**src/rtl/alu_pkg.sv**
```systemverilog
// rtl/alu_pkg.sv - ALU control codes, ALUOp encodings and funct field constants
package alu_pkg;

   localparam logic [2:0] CTRL_AND = 3'b000;
   localparam logic [2:0] CTRL_XOR = 3'b001;
   localparam logic [2:0] CTRL_SLL = 3'b010;
   localparam logic [2:0] CTRL_ADD = 3'b011;
   localparam logic [2:0] CTRL_SUB = 3'b100;
   localparam logic [2:0] CTRL_MUL = 3'b101;
   localparam logic [2:0] CTRL_SRA = 3'b110;
   localparam logic [2:0] CTRL_NOP = 3'b111;

   localparam logic [1:0] ALUOP_MEM = 2'b00;
   localparam logic [1:0] ALUOP_BR  = 2'b01;
   localparam logic [1:0] ALUOP_R   = 2'b10;
   localparam logic [1:0] ALUOP_I   = 2'b11;

   localparam logic [6:0] F7_BASE = 7'b0000000;
   localparam logic [6:0] F7_ALT  = 7'b0100000;
   localparam logic [6:0] F7_MUL  = 7'b0000001;

   localparam logic [2:0] F3_ADD = 3'b000;
   localparam logic [2:0] F3_SLL = 3'b001;
   localparam logic [2:0] F3_XOR = 3'b100;
   localparam logic [2:0] F3_SR  = 3'b101;
   localparam logic [2:0] F3_AND = 3'b111;

   typedef struct packed {
      logic [2:0] ctrl;
      logic       illegal;
   } dec_t;

endpackage

```
**src/rtl/alu_ctrl_stage_if.sv**
```systemverilog
// rtl/alu_ctrl_stage_if.sv - decode-side and EX-side handshake bundle of the ALU control stage
interface alu_ctrl_stage_if #(
   parameter int DATA_W = 32,
   parameter int CNT_W  = 8
);
   logic              valid_i;
   logic              ready_o;
   logic [1:0]        ALUOp_i;
   logic [6:0]        funct7_i;
   logic [2:0]        funct3_i;
   logic              ALUSrc_i;
   logic [DATA_W-1:0] rs1_data_i;
   logic [DATA_W-1:0] rs2_data_i;
   logic [DATA_W-1:0] imm_i;
   logic              flush_i;
   logic              valid_o;
   logic              ready_i;
   logic [2:0]        ALUCtrl_o;
   logic [DATA_W-1:0] data1_o;
   logic [DATA_W-1:0] data2_o;
   logic              illegal_o;
   logic [CNT_W-1:0]  illegal_cnt_o;

   modport slave (
      input  valid_i, ALUOp_i, funct7_i, funct3_i, ALUSrc_i,
             rs1_data_i, rs2_data_i, imm_i, flush_i, ready_i,
      output ready_o, valid_o, ALUCtrl_o, data1_o, data2_o,
             illegal_o, illegal_cnt_o
   );

   modport master (
      output valid_i, ALUOp_i, funct7_i, funct3_i, ALUSrc_i,
             rs1_data_i, rs2_data_i, imm_i, flush_i, ready_i,
      input  ready_o, valid_o, ALUCtrl_o, data1_o, data2_o,
             illegal_o, illegal_cnt_o
   );
endinterface

```
**src/rtl/alu_ctrl_dec.sv**
```systemverilog
// rtl/alu_ctrl_dec.sv - combinational ALUOp/funct7/funct3 to ALU control code decoder
module alu_ctrl_dec
   import alu_pkg::*;
(
   input  logic [1:0] alu_op_i,
   input  logic [6:0] funct7_i,
   input  logic [2:0] funct3_i,
   output dec_t       dec_o
);

   always_comb begin
      dec_o = '{ctrl: CTRL_NOP, illegal: 1'b1};
      case (alu_op_i)
         ALUOP_MEM: dec_o = '{ctrl: CTRL_ADD, illegal: 1'b0};
         ALUOP_BR:  dec_o = '{ctrl: CTRL_SUB, illegal: 1'b0};
         ALUOP_R: begin
            case ({funct7_i, funct3_i})
               {F7_BASE, F3_AND}: dec_o = '{ctrl: CTRL_AND, illegal: 1'b0};
               {F7_BASE, F3_XOR}: dec_o = '{ctrl: CTRL_XOR, illegal: 1'b0};
               {F7_BASE, F3_SLL}: dec_o = '{ctrl: CTRL_SLL, illegal: 1'b0};
               {F7_BASE, F3_ADD}: dec_o = '{ctrl: CTRL_ADD, illegal: 1'b0};
               {F7_ALT,  F3_ADD}: dec_o = '{ctrl: CTRL_SUB, illegal: 1'b0};
               {F7_MUL,  F3_ADD}: dec_o = '{ctrl: CTRL_MUL, illegal: 1'b0};
               default:           dec_o = '{ctrl: CTRL_NOP, illegal: 1'b1};
            endcase
         end
         ALUOP_I: begin
            // addi ignores funct7 because those bits belong to the immediate
            if (funct3_i == F3_ADD) begin
               dec_o = '{ctrl: CTRL_ADD, illegal: 1'b0};
            end else if (funct3_i == F3_SR && funct7_i == F7_ALT) begin
               dec_o = '{ctrl: CTRL_SRA, illegal: 1'b0};
            end
         end
         default: dec_o = '{ctrl: CTRL_NOP, illegal: 1'b1};
      endcase
   end

endmodule

```
**src/rtl/alu_ctrl_stage.sv**
```systemverilog
// rtl/alu_ctrl_stage.sv - ALU op decode, operand select and ID/EX issue register with flush and illegal-op count
module alu_ctrl_stage
   import alu_pkg::*;
#(
   parameter int DATA_W = 32,
   parameter int CNT_W  = 8
) (
   input  logic              clk_i,
   input  logic              rst_i,
   alu_ctrl_stage_if.slave   bus
);

   localparam logic [CNT_W-1:0] CNT_MAX = '1;

   dec_t              dec;
   logic              ready;
   logic              accept;
   logic              valid_q,   valid_d;
   logic              illegal_q, illegal_d;
   logic [2:0]        ctrl_q,    ctrl_d;
   logic [DATA_W-1:0] data1_q,   data1_d;
   logic [DATA_W-1:0] data2_q,   data2_d;
   logic [CNT_W-1:0]  cnt_q,     cnt_d;

   alu_ctrl_dec u_dec (
      .alu_op_i (bus.ALUOp_i),
      .funct7_i (bus.funct7_i),
      .funct3_i (bus.funct3_i),
      .dec_o    (dec)
   );

   assign ready  = !valid_q || bus.ready_i;
   assign accept = bus.valid_i && ready && !bus.flush_i;

   always_comb begin
      valid_d   = valid_q;
      illegal_d = illegal_q;
      ctrl_d    = ctrl_q;
      data1_d   = data1_q;
      data2_d   = data2_q;
      cnt_d     = cnt_q;
      if (bus.flush_i) begin
         valid_d   = 1'b0;
         illegal_d = 1'b0;
      end else if (accept) begin
         valid_d   = 1'b1;
         illegal_d = dec.illegal;
         ctrl_d    = dec.ctrl;
         data1_d   = bus.rs1_data_i;
         data2_d   = bus.ALUSrc_i ? bus.imm_i : bus.rs2_data_i;
      end else if (bus.ready_i) begin
         valid_d   = 1'b0;
         illegal_d = 1'b0;
      end
      // counter survives flush; only accepted illegal ops advance it
      if (accept && dec.illegal && cnt_q != CNT_MAX) begin
         cnt_d = cnt_q + CNT_W'(1);
      end
   end

   always_ff @(posedge clk_i or negedge rst_i) begin
      if (!rst_i) begin
         valid_q   <= 1'b0;
         illegal_q <= 1'b0;
         ctrl_q    <= CTRL_NOP;
         data1_q   <= '0;
         data2_q   <= '0;
         cnt_q     <= '0;
      end else begin
         valid_q   <= valid_d;
         illegal_q <= illegal_d;
         ctrl_q    <= ctrl_d;
         data1_q   <= data1_d;
         data2_q   <= data2_d;
         cnt_q     <= cnt_d;
      end
   end

   assign bus.ready_o       = ready;
   assign bus.valid_o       = valid_q;
   assign bus.illegal_o     = illegal_q;
   assign bus.ALUCtrl_o     = ctrl_q;
   assign bus.data1_o       = data1_q;
   assign bus.data2_o       = data2_q;
   assign bus.illegal_cnt_o = cnt_q;

endmodule

```
**src/flat_wrapper.sv**
```systemverilog
// flat-port wrapper written by rule: the top's interface ports become plain ports
module alu_ctrl_stage_flat import alu_pkg::*;
#(
   parameter int DATA_W = 32,
   parameter int CNT_W  = 8
)
  (clk_i, rst_i, bus_valid_i, bus_ALUOp_i, bus_funct7_i, bus_funct3_i, bus_ALUSrc_i, bus_rs1_data_i, bus_rs2_data_i, bus_imm_i, bus_flush_i, bus_ready_i, bus_ready_o, bus_valid_o, bus_ALUCtrl_o, bus_data1_o, bus_data2_o, bus_illegal_o, bus_illegal_cnt_o);
  alu_ctrl_stage_if #(.DATA_W(DATA_W), .CNT_W(CNT_W)) bus_i ();
  input  logic clk_i;
  input  logic rst_i;
  input wire logic [$bits(bus_i.valid_i)-1:0] bus_valid_i;
  input wire logic [$bits(bus_i.ALUOp_i)-1:0] bus_ALUOp_i;
  input wire logic [$bits(bus_i.funct7_i)-1:0] bus_funct7_i;
  input wire logic [$bits(bus_i.funct3_i)-1:0] bus_funct3_i;
  input wire logic [$bits(bus_i.ALUSrc_i)-1:0] bus_ALUSrc_i;
  input wire logic [$bits(bus_i.rs1_data_i)-1:0] bus_rs1_data_i;
  input wire logic [$bits(bus_i.rs2_data_i)-1:0] bus_rs2_data_i;
  input wire logic [$bits(bus_i.imm_i)-1:0] bus_imm_i;
  input wire logic [$bits(bus_i.flush_i)-1:0] bus_flush_i;
  input wire logic [$bits(bus_i.ready_i)-1:0] bus_ready_i;
  output wire logic [$bits(bus_i.ready_o)-1:0] bus_ready_o;
  output wire logic [$bits(bus_i.valid_o)-1:0] bus_valid_o;
  output wire logic [$bits(bus_i.ALUCtrl_o)-1:0] bus_ALUCtrl_o;
  output wire logic [$bits(bus_i.data1_o)-1:0] bus_data1_o;
  output wire logic [$bits(bus_i.data2_o)-1:0] bus_data2_o;
  output wire logic [$bits(bus_i.illegal_o)-1:0] bus_illegal_o;
  output wire logic [$bits(bus_i.illegal_cnt_o)-1:0] bus_illegal_cnt_o;
  assign bus_i.valid_i = bus_valid_i;
  assign bus_i.ALUOp_i = bus_ALUOp_i;
  assign bus_i.funct7_i = bus_funct7_i;
  assign bus_i.funct3_i = bus_funct3_i;
  assign bus_i.ALUSrc_i = bus_ALUSrc_i;
  assign bus_i.rs1_data_i = bus_rs1_data_i;
  assign bus_i.rs2_data_i = bus_rs2_data_i;
  assign bus_i.imm_i = bus_imm_i;
  assign bus_i.flush_i = bus_flush_i;
  assign bus_i.ready_i = bus_ready_i;
  assign bus_ready_o = bus_i.ready_o;
  assign bus_valid_o = bus_i.valid_o;
  assign bus_ALUCtrl_o = bus_i.ALUCtrl_o;
  assign bus_data1_o = bus_i.data1_o;
  assign bus_data2_o = bus_i.data2_o;
  assign bus_illegal_o = bus_i.illegal_o;
  assign bus_illegal_cnt_o = bus_i.illegal_cnt_o;
  alu_ctrl_stage #(.DATA_W(DATA_W), .CNT_W(CNT_W)) u_core (.clk_i(clk_i), .rst_i(rst_i), .bus(bus_i));
endmodule
```
**config.mk**
```make
export PLATFORM = asap7
export DESIGN_NAME = alu_ctrl_stage_flat
export DESIGN_NICKNAME = d
export VERILOG_FILES = /design/src/rtl/alu_pkg.sv /design/src/rtl/alu_ctrl_stage_if.sv /design/src/rtl/alu_ctrl_dec.sv /design/src/rtl/alu_ctrl_stage.sv /design/src/flat_wrapper.sv
export SDC_FILE = /design/constraint.sdc
export NUM_CORES = 1
export LEC_CHECK = 0
export BUFFER_PORTS_ARGS = -buffer_cell BUFx2_ASAP7_75t_R
export CAP_MARGIN = 15
export CORE_MARGIN = 1
export CORE_UTILIZATION = 50
export CORNER = WC
export DETAILED_ROUTE_END_ITERATION = 10
export PLACE_DENSITY = 0.86
export RECOVER_POWER = 100
export SYNTH_ARGS = -nofsm -noshare
export SYNTH_HDL_FRONTEND = slang
export SYNTH_SLANG_ARGS = --single-unit
```
**constraint.sdc**
```tcl
# times in ps, capacitances in fF
create_clock -name clk_i -period 480 [get_ports clk_i]
set_input_delay 96 -clock clk_i [delete_from_list [all_inputs] [get_ports clk_i]]
set_output_delay 96 -clock clk_i [all_outputs]
set_load 3 [all_outputs]
```
# Word level (Yosys, flattened, before mapping)
# Index checks and enable logic that the tools add are counted.
[totals]
ff_bits = 77
latch_bits = 0
ramBits = 0
romBits = 0
in_bits = 114
out_inout_bits = 78
mem_count = 0
[classes]
n_addsub = 1
multipliers = 0
div_mod_pow = 0
order_cmp = 0
eq_ne = 11
shift = 0
muxes = 10
bitwise_logic = 1
reduce_logical = 13
[op_table]
columns = ["cell", "n"]
rows = [
  ["32-bit two-way mux", 1],
  ["4-bit case mux with 6 select lines", 1],
  ["10-bit by 3-bit == test with 1-bit output (second input constant)", 2],
  ["4-bit case mux with 4 select lines", 1],
  ["10-bit by 1-bit == test with 1-bit output (second input constant)", 1],
  ["10-bit by 4-bit == test with 1-bit output (second input constant)", 1],
  ["10-bit by 9-bit == test with 1-bit output (second input constant)", 1],
  ["10-bit logical NOT", 1],
  ["8-bit by 1-bit adder with 8-bit output (second input constant)", 1],
  ["8-bit inequality test (second input constant)", 1],
  ["7-bit by 6-bit == test with 1-bit output (second input constant)", 1],
  ["1-bit logical AND", 5],
  ["1-bit two-way mux", 5],
  ["2-bit == test (second input constant)", 2],
  ["4-bit two-way mux", 1],
  ["3-bit == test (second input constant)", 1],
  ["3-bit logical NOT", 1],
  ["3-bit nonzero test", 1],
  ["2-bit by 1-bit == test with 1-bit output (second input constant)", 1],
  ["1-bit logical NOT", 2],
  ["2-bit logical NOT", 1],
  ["2-bit two-way mux", 1],
  ["2-bit AND reduction", 1],
  ["1-bit logical OR", 1],
  ["1-bit NOT", 1],
]

# Logic depth before layout (Yosys ltp)
# Gate-level depths: netlist of run 1.
[logic_depth]
depth_word = 7
depth_mapped = 7

# Cells and area by module
# A second synthesis of run 1 with hierarchy kept.
[unflattened]
hier_cells = 438
hier_area_um2 = 59.574
[by_module_without_submodules]
columns = ["mod", "instances", "cells_each", "area_each_um2"]
rows = [
  ["alu_ctrl_stage", 1, 408, 56.468],
  ["alu_ctrl_dec", 1, 30, 3.106],
]

# Worst setup path after synthesis of run 1
# OpenSTA, ideal clock, no wires.
[synth_timing]
kind = "in2reg"
from = "in bus_funct7_i[6]"
to = "reg u_core.cnt_q[4] (netlist: u_core.bus.illegal_cnt_o[4])"
setup_time_ps = 38.4
t_arrival_ps = 413.6
setup_slack_ps = 27.9
path_stages = 6
path_buffers = 0
path_cell_list = "OR5x1 OR5x1 AND3x2 AO32x2 AND2x4 AOI22x1"
[synth_via]
elab_chain_len = 7
[synth_rtl]
columns = ["element", "line", "source"]
rows = [
  ["start, declared", "flat_wrapper.sv:13", "input wire logic [$bits(bus_i.funct7_i)-1:0] bus_funct7_i;"],
  ["7-bit by 6-bit == test with 1-bit output", "alu_ctrl_dec.sv:31", "end else if (funct3_i == F3_SR && funct7_i == F7_ALT) begin"],
  ["1-bit logical AND", "alu_ctrl_dec.sv:31", ""],
  ["2-bit two-way mux", "alu_ctrl_dec.sv:31", ""],
  ["4-bit two-way mux", "alu_ctrl_dec.sv:29", "if (funct3_i == F3_ADD) begin"],
  ["4-bit case mux with 4 select lines (*)", "alu_ctrl_dec.sv:13", "case (alu_op_i)"],
  ["1-bit logical AND (*) (2 in series)", "alu_ctrl_stage.sv:56", "if (accept && dec.illegal && cnt_q != CNT_MAX) begin"],
  ["end signal, assigned", "alu_ctrl_stage.sv:75", "cnt_q <= cnt_d;"],
  ["end, declared", "alu_ctrl_stage.sv:23", "logic [CNT_W-1:0] cnt_q, cnt_d;"],
]
# Every way passes the cells marked *; elsewhere a longest branch is shown, timed or not.
# A chain may end at the register's enable or synchronous reset.

# Worst setup path in the final report of run 1
[layout_timing]
from = "reg u_core.valid_q (netlist: u_core.bus.valid_o)"
to = "reg u_core.cnt_q[3] (netlist: u_core.bus.illegal_cnt_o[3])"
[layout_via]
elab_chain_len = 6
[layout_rtl]
columns = ["element", "line", "source"]
rows = [
  ["start, declared", "alu_ctrl_stage.sv:18", "logic valid_q, valid_d;"],
  ["start signal, assigned", "alu_ctrl_stage.sv:70", "valid_q <= valid_d;"],
  ["1-bit logical NOT", "alu_ctrl_stage.sv:32", "assign ready = !valid_q || bus.ready_i;"],
  ["1-bit logical OR", "alu_ctrl_stage.sv:32", ""],
  ["1-bit logical AND (2 in series)", "alu_ctrl_stage.sv:33", "assign accept = bus.valid_i && ready && !bus.flush_i;"],
  ["1-bit logical AND (2 in series)", "alu_ctrl_stage.sv:56", ""],
]
# Every way passes these cells.

==> summary.txt, run 1 <==
Synth
  – Syn Area/Cell: ~0.13 um2
  – Synth warnings: 1
  – Top_reg_cell synth: DFFASRHQNx1
  – Top cell type by total area after synthesis: DFFASRHQNx1
  – Post-Syn Instances: between 400 and 500
  – Sequential share of the synthesized area: between 50% and 60%
  – Top cells by area, synth: DFFASRHQNx1 (50%), INVx1 (9.1%), OA211x2 (7.2%), AOI21x1 (6.8%), AND2x2 (5.7%)
  – Synth cell count leaders: INVx1 (121), DFFASRHQNx1 (77), AND2x2 (38)
  – Share of the synthesized area in the top cell type: 50.0%
  – Most frequent cell after synthesis: INVx1
  – Netlist cell types: 26
  – Post-synthesis async set-or-reset flop share: 100%
  – Flops & latches, synth: 77
  – Synthesized area: between 50 and 60 um2

Critical path
  – Crit. End Element: register
  – Crit-path max cell delay: between 100 and 150 ps
  – Setup CP Type: reg2reg
  – Crit Path Max Fanout: 5
  – Cells along the critical path: NOR2x1 > INVx2 > AND3x1 > AND2x2 > AOI22x1 > OR5x1 > XNOR2x2
  – Reg2reg setup slack: 45 ps
  – CP max stage cell: DFFASRHQNx1
  – CP Launch Type: register
  – CP Data Required Time: 542 ps
  – Critical Path AT: around 500 ps

CTS
  – TritonCTS Buffers: 9
  – Clock sinks: 77
  – Clock-pin slew on the worst setup and hold paths: about 37 ps
  – Hold-fix buffers, CTS: 0
  – Post-CTS Resized: 0
  – H-tree depth: 3
  – CTS tree: built
  – Clock buffer depth: 2
  – Worst skew pair latency: slightly above 90 ps
  – Clock root buffer: BUFx4
  – Post-CTS Setup Inserts: 0

Global routing
  – All-Layer GR Usage: about a tenth
  – GRT busiest layer: M2
  – GR Layer Usage M2: between 20% and 30%
  – Vias in the first global route: ~4700
  – Largest net degree at the start of global routing: 44
  – Grt total ovfl: 0
  – M4 global-route usage: roughly 3.1%
  – GR Util M3: about a fifth
  – First-pass GRT wire length: roughly 2100 um

Die
  – Boundary Pins: approximately 190
  – Chip width: around 13 um
  – Initial core utilization: 51.6%
  – Die area: approximately 160 um2
  – Row cnt: 39
  – Placeable Area: ~110 um2
  – Die Y: 12.8 um

Placed design
  – PortBufs: about 190
  – Placed Instances: approximately 780
  – GP Congestion: 0.554
  – DP HPWL: 1060 um
  – Setup slack at placement: -3.15 ps

Pwr
  – Worst ir drop on vdd: 3.25 mV
  – Pwr dens: roughly 5400 nW/um2
  – Switching Share: ~36%
  – Reg power frac: a little over two fifths
  – Switching power: 153 uW
  – Leak: 741 nW
  – Power share of the clock group: a little over a fifth
  – Cell Int Power: ~270 uW
  – Logic pwr share: 36.2%
  – Tot Pwr: approximately 420 uW

STA
  – Slew Viols, Final: 0
  – Worst-Margin Slew: around 300 ps
  – Hold slack: around 35 ps
  – Rel. slew slack: under 10%
  – Final hold vios: 0
  – Setup WS post-layout: between 40 and 50 ps
  – Setup Skew: approximately 7.5 ps
  – Final min period: about 440 ps
  – Final period util: between 90% and 100%
  – Finish-stage setup viols: 0
  – RSZ-0062 raised after global routing: no
  – Max Fclk: roughly 2.3 GHz

Final layout
  – # diodes: 0
  – Layout area overhead: 35.4%
  – Finished Layout Cells: a little under 800
  – Share of layout cells above drive strength 1: 42.9%
  – Fin nets: between 800 and 900

Routing
  – Post-route ant nets: 0
  – Via Count: ~4700
  – First-pass DRT Iterations: 3
  – Drt wl/cell: around 1.6 um
  – Vias per std cell: approximately 5.9
  – Final WL: ~1300 um
  – # DRC: 0
  – First DRT Iteration DRCs: 106

Status
  – Status: complete, no violations

Run
  – MaxCap Viol Count: 0

Hold path
  – HP Class: in2reg
## power groups by stage
stage | Combinational, mW | Sequential, mW | Clock (mW)
floorplan | 0.0939 | 0.184 | 0
finish | 0.154 | 0.181 | 0.0901
global route | 0.162 | 0.182 | 0.0965
global placement | 0.153 | 0.183 | 0
detailed placement | 0.155 | 0.184 | 0
CTS | 0.156 | 0.181 | 0.0916
## logic make-up after synthesis
kind of cell    Yosys count  share of synthesized area, %
buf+inv                 143                          11.8
compound gates          116                          21.4
simple gates             98                          15.3
flops                    77                          50.0
xor+xnor                  5                          1.45
other cells               1                        0.0749
## flip-flops by register name, summed over array words and instances (netlist names)
signal and count:
u_core.bus.valid_o 1, u_core.bus.data1_o 32, u_core.bus.ALUCtrl_o 3, u_core.bus.illegal_o 1, u_core.bus.illegal_cnt_o 8, u_core.bus.data2_o 32
## worst max-delay path: cells and delay by family, from the launching register on
kind	cells	cell delay, ps
AND/OR/NAND/NOR	4	214
flip-flops	1	101
AO/OA/AOI/OAI	1	25
XOR/XNOR	1	46
buffers and inverters	1	17
## path summary, 6_finish.rpt
path,start,end,cells after the start
min,bus_flush_i,u_core.bus.valid_o,3
min in group asynchronous,rst_i,u_core.bus.data2_o[7],1
min reg2reg,u_core.bus.data2_o[16],u_core.bus.data2_o[16],1
max,u_core.bus.valid_o,u_core.bus.illegal_cnt_o[3],7
max reg2reg,u_core.bus.valid_o,u_core.bus.illegal_cnt_o[3],7
max in group asynchronous,rst_i,u_core.bus.data2_o[25],2
## placed cells by master, fill, tap and decap left out, types with 3 or more instances in the layout
master	count
TIEHIx1	77
XNOR2x1	3
DFFASRHQNx1	77
OR3x1	5
NAND2x1	35
AOI21x1	34
AND3x1	3
AO21x1	37
AND2x2	39
OA21x2	3
BUFx3	4
INVx1	121
OA211x2	36
BUFx4	9
OR4x1	4
INVx3	3
OR5x1	5
BUFx2	199
## through the flow
step / util, % / cell area, um2 / TNS [ps]
final: 69.8 / 79.0 / 0
after global placement: 68.6 / 77.6 / 0
after detailed placement: 68.6 / 77.6 / -3.15
after floorplan: - / 61.7 / 0
after global routing: 69.8 / 79.0 / 0
after CTS: 70.0 / 79.2 / 0
## routing by layer
layer,vias to the layer above,routed length [um]
M7,-,0
M6,0,0
M5,0,112
M4,122,132
M3,333,624
M2,2372,417
M1,1832,-
## final cells by class
| cell class | instances | area [um2] |
|---|---|---|
| sequential | 77 | 29.2 |
| timing repair buffer | 204 | 15.0 |
| clock inverter | 5 | 0.408 |
| tie | 77 | 3.37 |
| tap | 78 | 2.27 |
| inverter | 122 | 5.35 |
| clock buffer | 11 | 1.20 |
| multi-input combinational | 219 | 22.2 |
| fill | 608 | 34.1 |
No activity file was read; power rests on OpenSTA's default activity.
==> run 2: changes to the inputs <==
==> constraint.sdc (replaced) <==
# times in ps, capacitances in fF
create_clock -name clk_i -period 480 [get_ports clk_i]
set_input_delay 72 -clock clk_i [delete_from_list [all_inputs] [get_ports clk_i]]
set_output_delay 72 -clock clk_i [all_outputs]
set_load 3 [all_outputs]
==> summary.txt, run 2 (same netlist as run 1, synthesis figures left out) <==
Status
  – Status: complete, no violations

Global routing
  – Largest net degree at the start of global routing: between 60 and 70
  – Grt total ovfl: 0
  – First-pass GRT wire length: approximately 2100 um
  – All-Layer GR Usage: 9.99%
  – Vias in the first global route: around 4700

STA
  – Setup WS post-layout: between 30 and 40 ps
  – Finish-stage setup viols: 0
  – Final period util: roughly 93%
  – Setup_tns: 0 ps
  – Setup Skew: 6.93 ps
  – Max Fclk: 2.24 GHz
  – Final min period: 446 ps
  – Worst-Margin Slew: roughly 300 ps
  – RSZ-0062 raised after global routing: no
  – Final hold vios: 0
  – Slew Viols, Final: 0
  – Rel. slew slack: 6.15%

Critical path
  – Crit. End Element: register
  – Buf/Inv on CP: 2
  – CP endpoint: u_core.bus.data2_o[20]
  – R2r worst-path depth: 6
  – Critical Path AT: 504 ps
  – Crit-path max cell delay: about 110 ps
  – CP max stage cell: DFFASRHQNx1
  – Cells along the critical path: NOR2x1 > INVx2 > AND3x1 > BUFx2 > OA211x2 > AOI21x1
  – Reg2reg setup slack: 34 ps
  – Crit Path Max Fanout: 35
  – Critical Path Stages: 6
  – Worst r2r src: u_core.bus.valid_o
  – CP Launch Type: register
  – Reg2reg end: u_core.bus.data2_o[20]
  – CP Data Required Time: 538 ps
  – Delay-heaviest family, CP: compound AO/OA/AOI/OAI gates
  – Setup CP Type: reg2reg
  – Origin of the worst setup path: u_core.bus.valid_o

Final layout
  – # diodes: 0
  – Layout area overhead: 34.9%
  – Most common cell after layout, fill and taps aside: BUFx2
  – Multi-input gate area: between 20 and 25 um2
  – Fillers: a little under 600
  – Commonest non-fill, non-tap cells in the layout: BUFx2 (200), INVx1 (121), DFFASRHQNx1 (77), TIEHIx1 (77), AND2x2 (39)
  – Share of layout cells above drive strength 1: 42.8%
  – Fin nets: between 800 and 900
  – Register area: just under 30 um2

Routing
  – Drt wl/cell: between 1.5 and 2 um
  – # DRC: 0
  – WL M3: roughly 650 um
  – First DRT Iteration DRCs: 69
  – Post-route ant nets: 0
  – Wl on M2: slightly above 400 um
  – WL M4: about 150 um
  – Via Count: roughly 4800
  – First-pass DRT Iterations: 2
  – Vias per std cell: roughly 6
  – Final WL: ~1300 um

CTS
  – Post-CTS Resized: 0
  – Clock sinks: 77
  – Worst skew pair latency: 92 ps
  – Clock-pin slew on the worst setup and hold paths: around 37 ps
  – H-tree depth: 3
  – Hold-fix buffers, CTS: 0
  – CTS tree: built
  – Clock buffer depth: 2
  – Post-CTS Setup Inserts: 0
  – Clock root buffer: BUFx4
  – TritonCTS Buffers: 9

Pwr
  – Worst ir drop on vdd: between 3 and 4 mV
  – Tot Pwr: between 400 and 500 uW
  – Pwr dens: about 5400 nW/um2
  – Leak: roughly 730 nW

Die
  – Boundary Pins: 192
  – Chip width: 12.8 um
  – Placeable Area: 113 um2
  – Die Y: roughly 13 um
  – Initial core utilization: approximately 52%
  – Row cnt: 39
  – Die area: 164 um2

Run
  – MaxCap Viol Count: 0

Placed design
  – DP HPWL: 1080 um
  – GP Congestion: roughly 0.55
  – PortBufs: 191
  – Setup slack at placement: 19.0 ps

Hold path
  – HP Class: in2reg
[run 2: final cells by class]
cell class | instances | share of cell area [%]
Tap cell | 78 | 2.89
Clock buffer | 10 | 1.43
Tie cell | 77 | 4.28
Sequential cell | 77 | 37.1
Multi-Input combinational cell | 219 | 28.2
Clock inverter | 6 | 0.556
Timing Repair Buffer | 202 | 18.8
Inverter | 122 | 6.80
[run 2: worst min-delay path by stage]
| stage | start | to | slack, ps | cells after the start |
|---|---|---|---|---|
| 5_1_grt | bus_valid_i | u_core.bus.valid_o | 7 | 2 |
| 6_report | bus_valid_i | u_core.bus.valid_o | 14 | 2 |
| 2_1_floorplan | rst_i | u_core.bus.ALUCtrl_o[0] | 29 | 0 |
| 3_5_place_dp | u_core.bus.data2_o[21] | u_core.bus.data2_o[21] | 84 | 1 |
| 4_1_cts | rst_i | u_core.bus.data2_o[7] | 5 | 1 |
| 3_3_place_gp | u_core.bus.data2_o[7] | u_core.bus.data2_o[7] | 83 | 1 |
[run 2: layer usage]
metal  global-route usage [%]  share of wire [%]  vias to the layer above
M4                       3.81                 11                      131
M1                          -                  -                     1828
M2                       19.8                 31                     2443
M6                          0                  0                        0
M5                       5.47                8.2                        2
M7                          0                  0                        -
M3                       20.2                 49                      357
[run 2: stage by stage]
step                std cells  hold slack (ps)  util, %  area, um2
floorplan                 516             29.2        -       61.7
global placement          775             82.9     68.3       77.3
detailed placement        775             84.5     68.3       77.3
CTS                       791             5.49     69.7       78.9
global route              791             6.69     69.6       78.7
finish                    791             13.5     69.6       78.7
[run 2: power by group]
part | switching, mW | total [mW] | leakage [nW] | internal, mW
combinational | 0.0856 | 0.154 | 517 | 0.0681
sequential | 0.0162 | 0.181 | 192 | 0.164
clock | 0.0509 | 0.0883 | 25.5 | 0.0373
total | 0.153 | 0.423 | 734 | 0.269
==> run 3: changes to the inputs <==
CORE_UTILIZATION = 45   (was 50)
PLACE_DENSITY = 0.82   (was 0.86)
clock period = 395 ps   (was 480 ps; I/O delays follow)
==> summary.txt, run 3 (same netlist as run 1, synthesis figures left out) <==
Status
  – Status: complete, no violations

Final layout
  – Multi-input gate area: 22.5 um2
  – Layout Utilization: 65.4%
  – Layout area overhead: 40.7%
  – Share of layout cells above drive strength 1: between 40% and 50%
  – Register area: 29.2 um2
  – Fin nets: between 800 and 900
  – Fillers: slightly below 700
  – Most common cell after layout, fill and taps aside: BUFx2
  – Commonest non-fill, non-tap cells in the layout: BUFx2 (219), INVx1 (121), DFFASRHQNx1 (77), TIEHIx1 (77), AO21x1 (37)
  – # diodes: 0

STA
  – Rel. slew slack: approximately an eighth
  – Final period util: ~100%
  – Final min period: roughly 400 ps
  – Setup Skew: 7.20 ps
  – Slew Viols, Final: 0
  – Hold slack: ~18 ps
  – Finish-stage setup viols: 0
  – Worst-Margin Slew: ~280 ps
  – Final hold vios: 0
  – Max Fclk: 2.54 GHz
  – RSZ-0062 raised after global routing: yes

Routing
  – Final WL: between 1000 and 1500 um
  – Vias per std cell: 5.91
  – First DRT Iteration DRCs: 142
  – Drt wl/cell: around 1.6 um
  – First-pass DRT Iterations: 2
  – Post-route ant nets: 0
  – # DRC: 0
  – Via Count: roughly 4900

Die
  – Boundary Pins: 192
  – Initial core utilization: 46.5%
  – Placeable Area: roughly 130 um2
  – Die area: ~180 um2
  – Die Y: 13.4 um
  – Row cnt: slightly above 40
  – Chip width: 13.4 um

Critical path
  – Crit-path max cell delay: 97 ps
  – CP Data Required Time: about 460 ps
  – Cells along the critical path: NOR2x1 > INVx2 > AND3x4 > AND2x4 > AOI22x1 > OR5x1 > XNOR2x2
  – Crit Path Max Fanout: 5
  – CP max stage cell: DFFASRHQNx1
  – CP Launch Type: register
  – Crit. End Element: register
  – Setup CP Type: reg2reg
  – Critical Path AT: between 400 and 500 ps
  – R2r worst-path depth: 7

Hold path
  – HP Class: in2reg
  – Hold Path Depth: 3

CTS
  – Clock-pin slew on the worst setup and hold paths: 36 ps
  – Clock root buffer: BUFx4
  – H-tree depth: 3
  – CTS tree: built
  – Worst skew pair latency: between 90 and 100 ps
  – TritonCTS Buffers: 9
  – Clock sinks: 77
  – Clock buffer depth: 2

Placed design
  – GP Congestion: between 0.5 and 0.6
  – DP HPWL: around 1100 um
  – PortBufs: 191

Pwr
  – Worst ir drop on vdd: 2.90 mV
  – Pwr dens: approximately 6500 nW/um2
  – Leak: about 800 nW

Global routing
  – All-Layer GR Usage: under 10%
  – Grt total ovfl: 0
  – Vias in the first global route: between 4000 and 5000
  – First-pass GRT wire length: approximately 2200 um
  – Largest net degree at the start of global routing: 41

Run
  – MaxCap Viol Count: 0
[run 3: cell count changes in the layout (fill, tap and decap cells not counted), moves of 3 or more]
cell    before  now
BUFx2      200  219
BUFx6f       0    5
BUFx3        1    6
INVx3        6    2
AND2x4       0    3
AND2x2      39   36
[run 3: where the power goes]
group	switching, mW	internal (mW)
clock network	0.0582	0.0651
logic	0.106	0.0885
registers	0.0189	0.200
[run 3: worst paths after layout]
path	slack [ps]	from	end
setup / recovery	0.7	u_core.bus.valid_o	u_core.bus.illegal_cnt_o[3]
hold / removal	18	bus_rs1_data_i[13]	u_core.bus.data1_o[13]
hold reg to reg	83	u_core.bus.data2_o[4]	u_core.bus.data2_o[4]
min in group asynchronous	33	rst_i	u_core.bus.data2_o[13]
setup reg to reg	0.7	u_core.bus.valid_o	u_core.bus.illegal_cnt_o[3]
max in group asynchronous	172	rst_i	u_core.bus.data1_o[20]
[run 3: critical path: cells and delay by family (launching register included)]
family,cells,cell delay [ps]
DFF,1,97
and+or+nand+nor,4,186
buffers and inverters,1,17
AOI/OAI and AO/OA,1,23
xor gates and xnor gates,1,47
[run 3: per-stage QoR]
stage          worst slack (ps)  TNS [ps]  power, mW  std cells  instance area (um2)
2_1_floorplan             -24.1      -115      0.338        516                 61.8
3_3_place_gp              -36.4      -274      0.415        802                 79.6
3_5_place_dp              -44.0      -338      0.418        802                 79.6
4_1_cts                  -0.970     -1.29      0.540        820                 81.8
5_1_grt                   -9.71     -44.1      0.559        824                 82.1
6_report                  0.714         0      0.537        824                 82.1
[run 3: timing repair]
action | in CTS | in global routing
hold buffers | 1 | 2
setup buffers | 2 | 2
hold endpoints to repair | 34 | 1
setup endpoints to repair | 4 | 24
resized for setup | 3 | 5
pin swaps | 4 | 4
[run 3: routing by layer]
layer | routed length [um] | share of wire, % | global-route usage, % | vias up
M1 | - | - | - | 1887
M2 | 443 | 33 | 19.1 | 2472
M3 | 655 | 48 | 18.8 | 372
M4 | 130 | 9.6 | 3.01 | 141
M5 | 125 | 9.2 | 5.78 | 0
M6 | 0 | 0 | 0 | 0
M7 | 0 | 0 | 0 | -
[run 3: layout make-up]
type | instances | area share [%]
Clock buffer | 13 | 2.08
Clock inverter | 2 | 0.178
Inverter | 122 | 6.52
Multi-Input combinational cell | 219 | 27.4
Sequential cell | 77 | 35.5
Tap cell | 82 | 2.91
Tie cell | 77 | 4.10
Timing Repair Buffer | 232 | 21.3
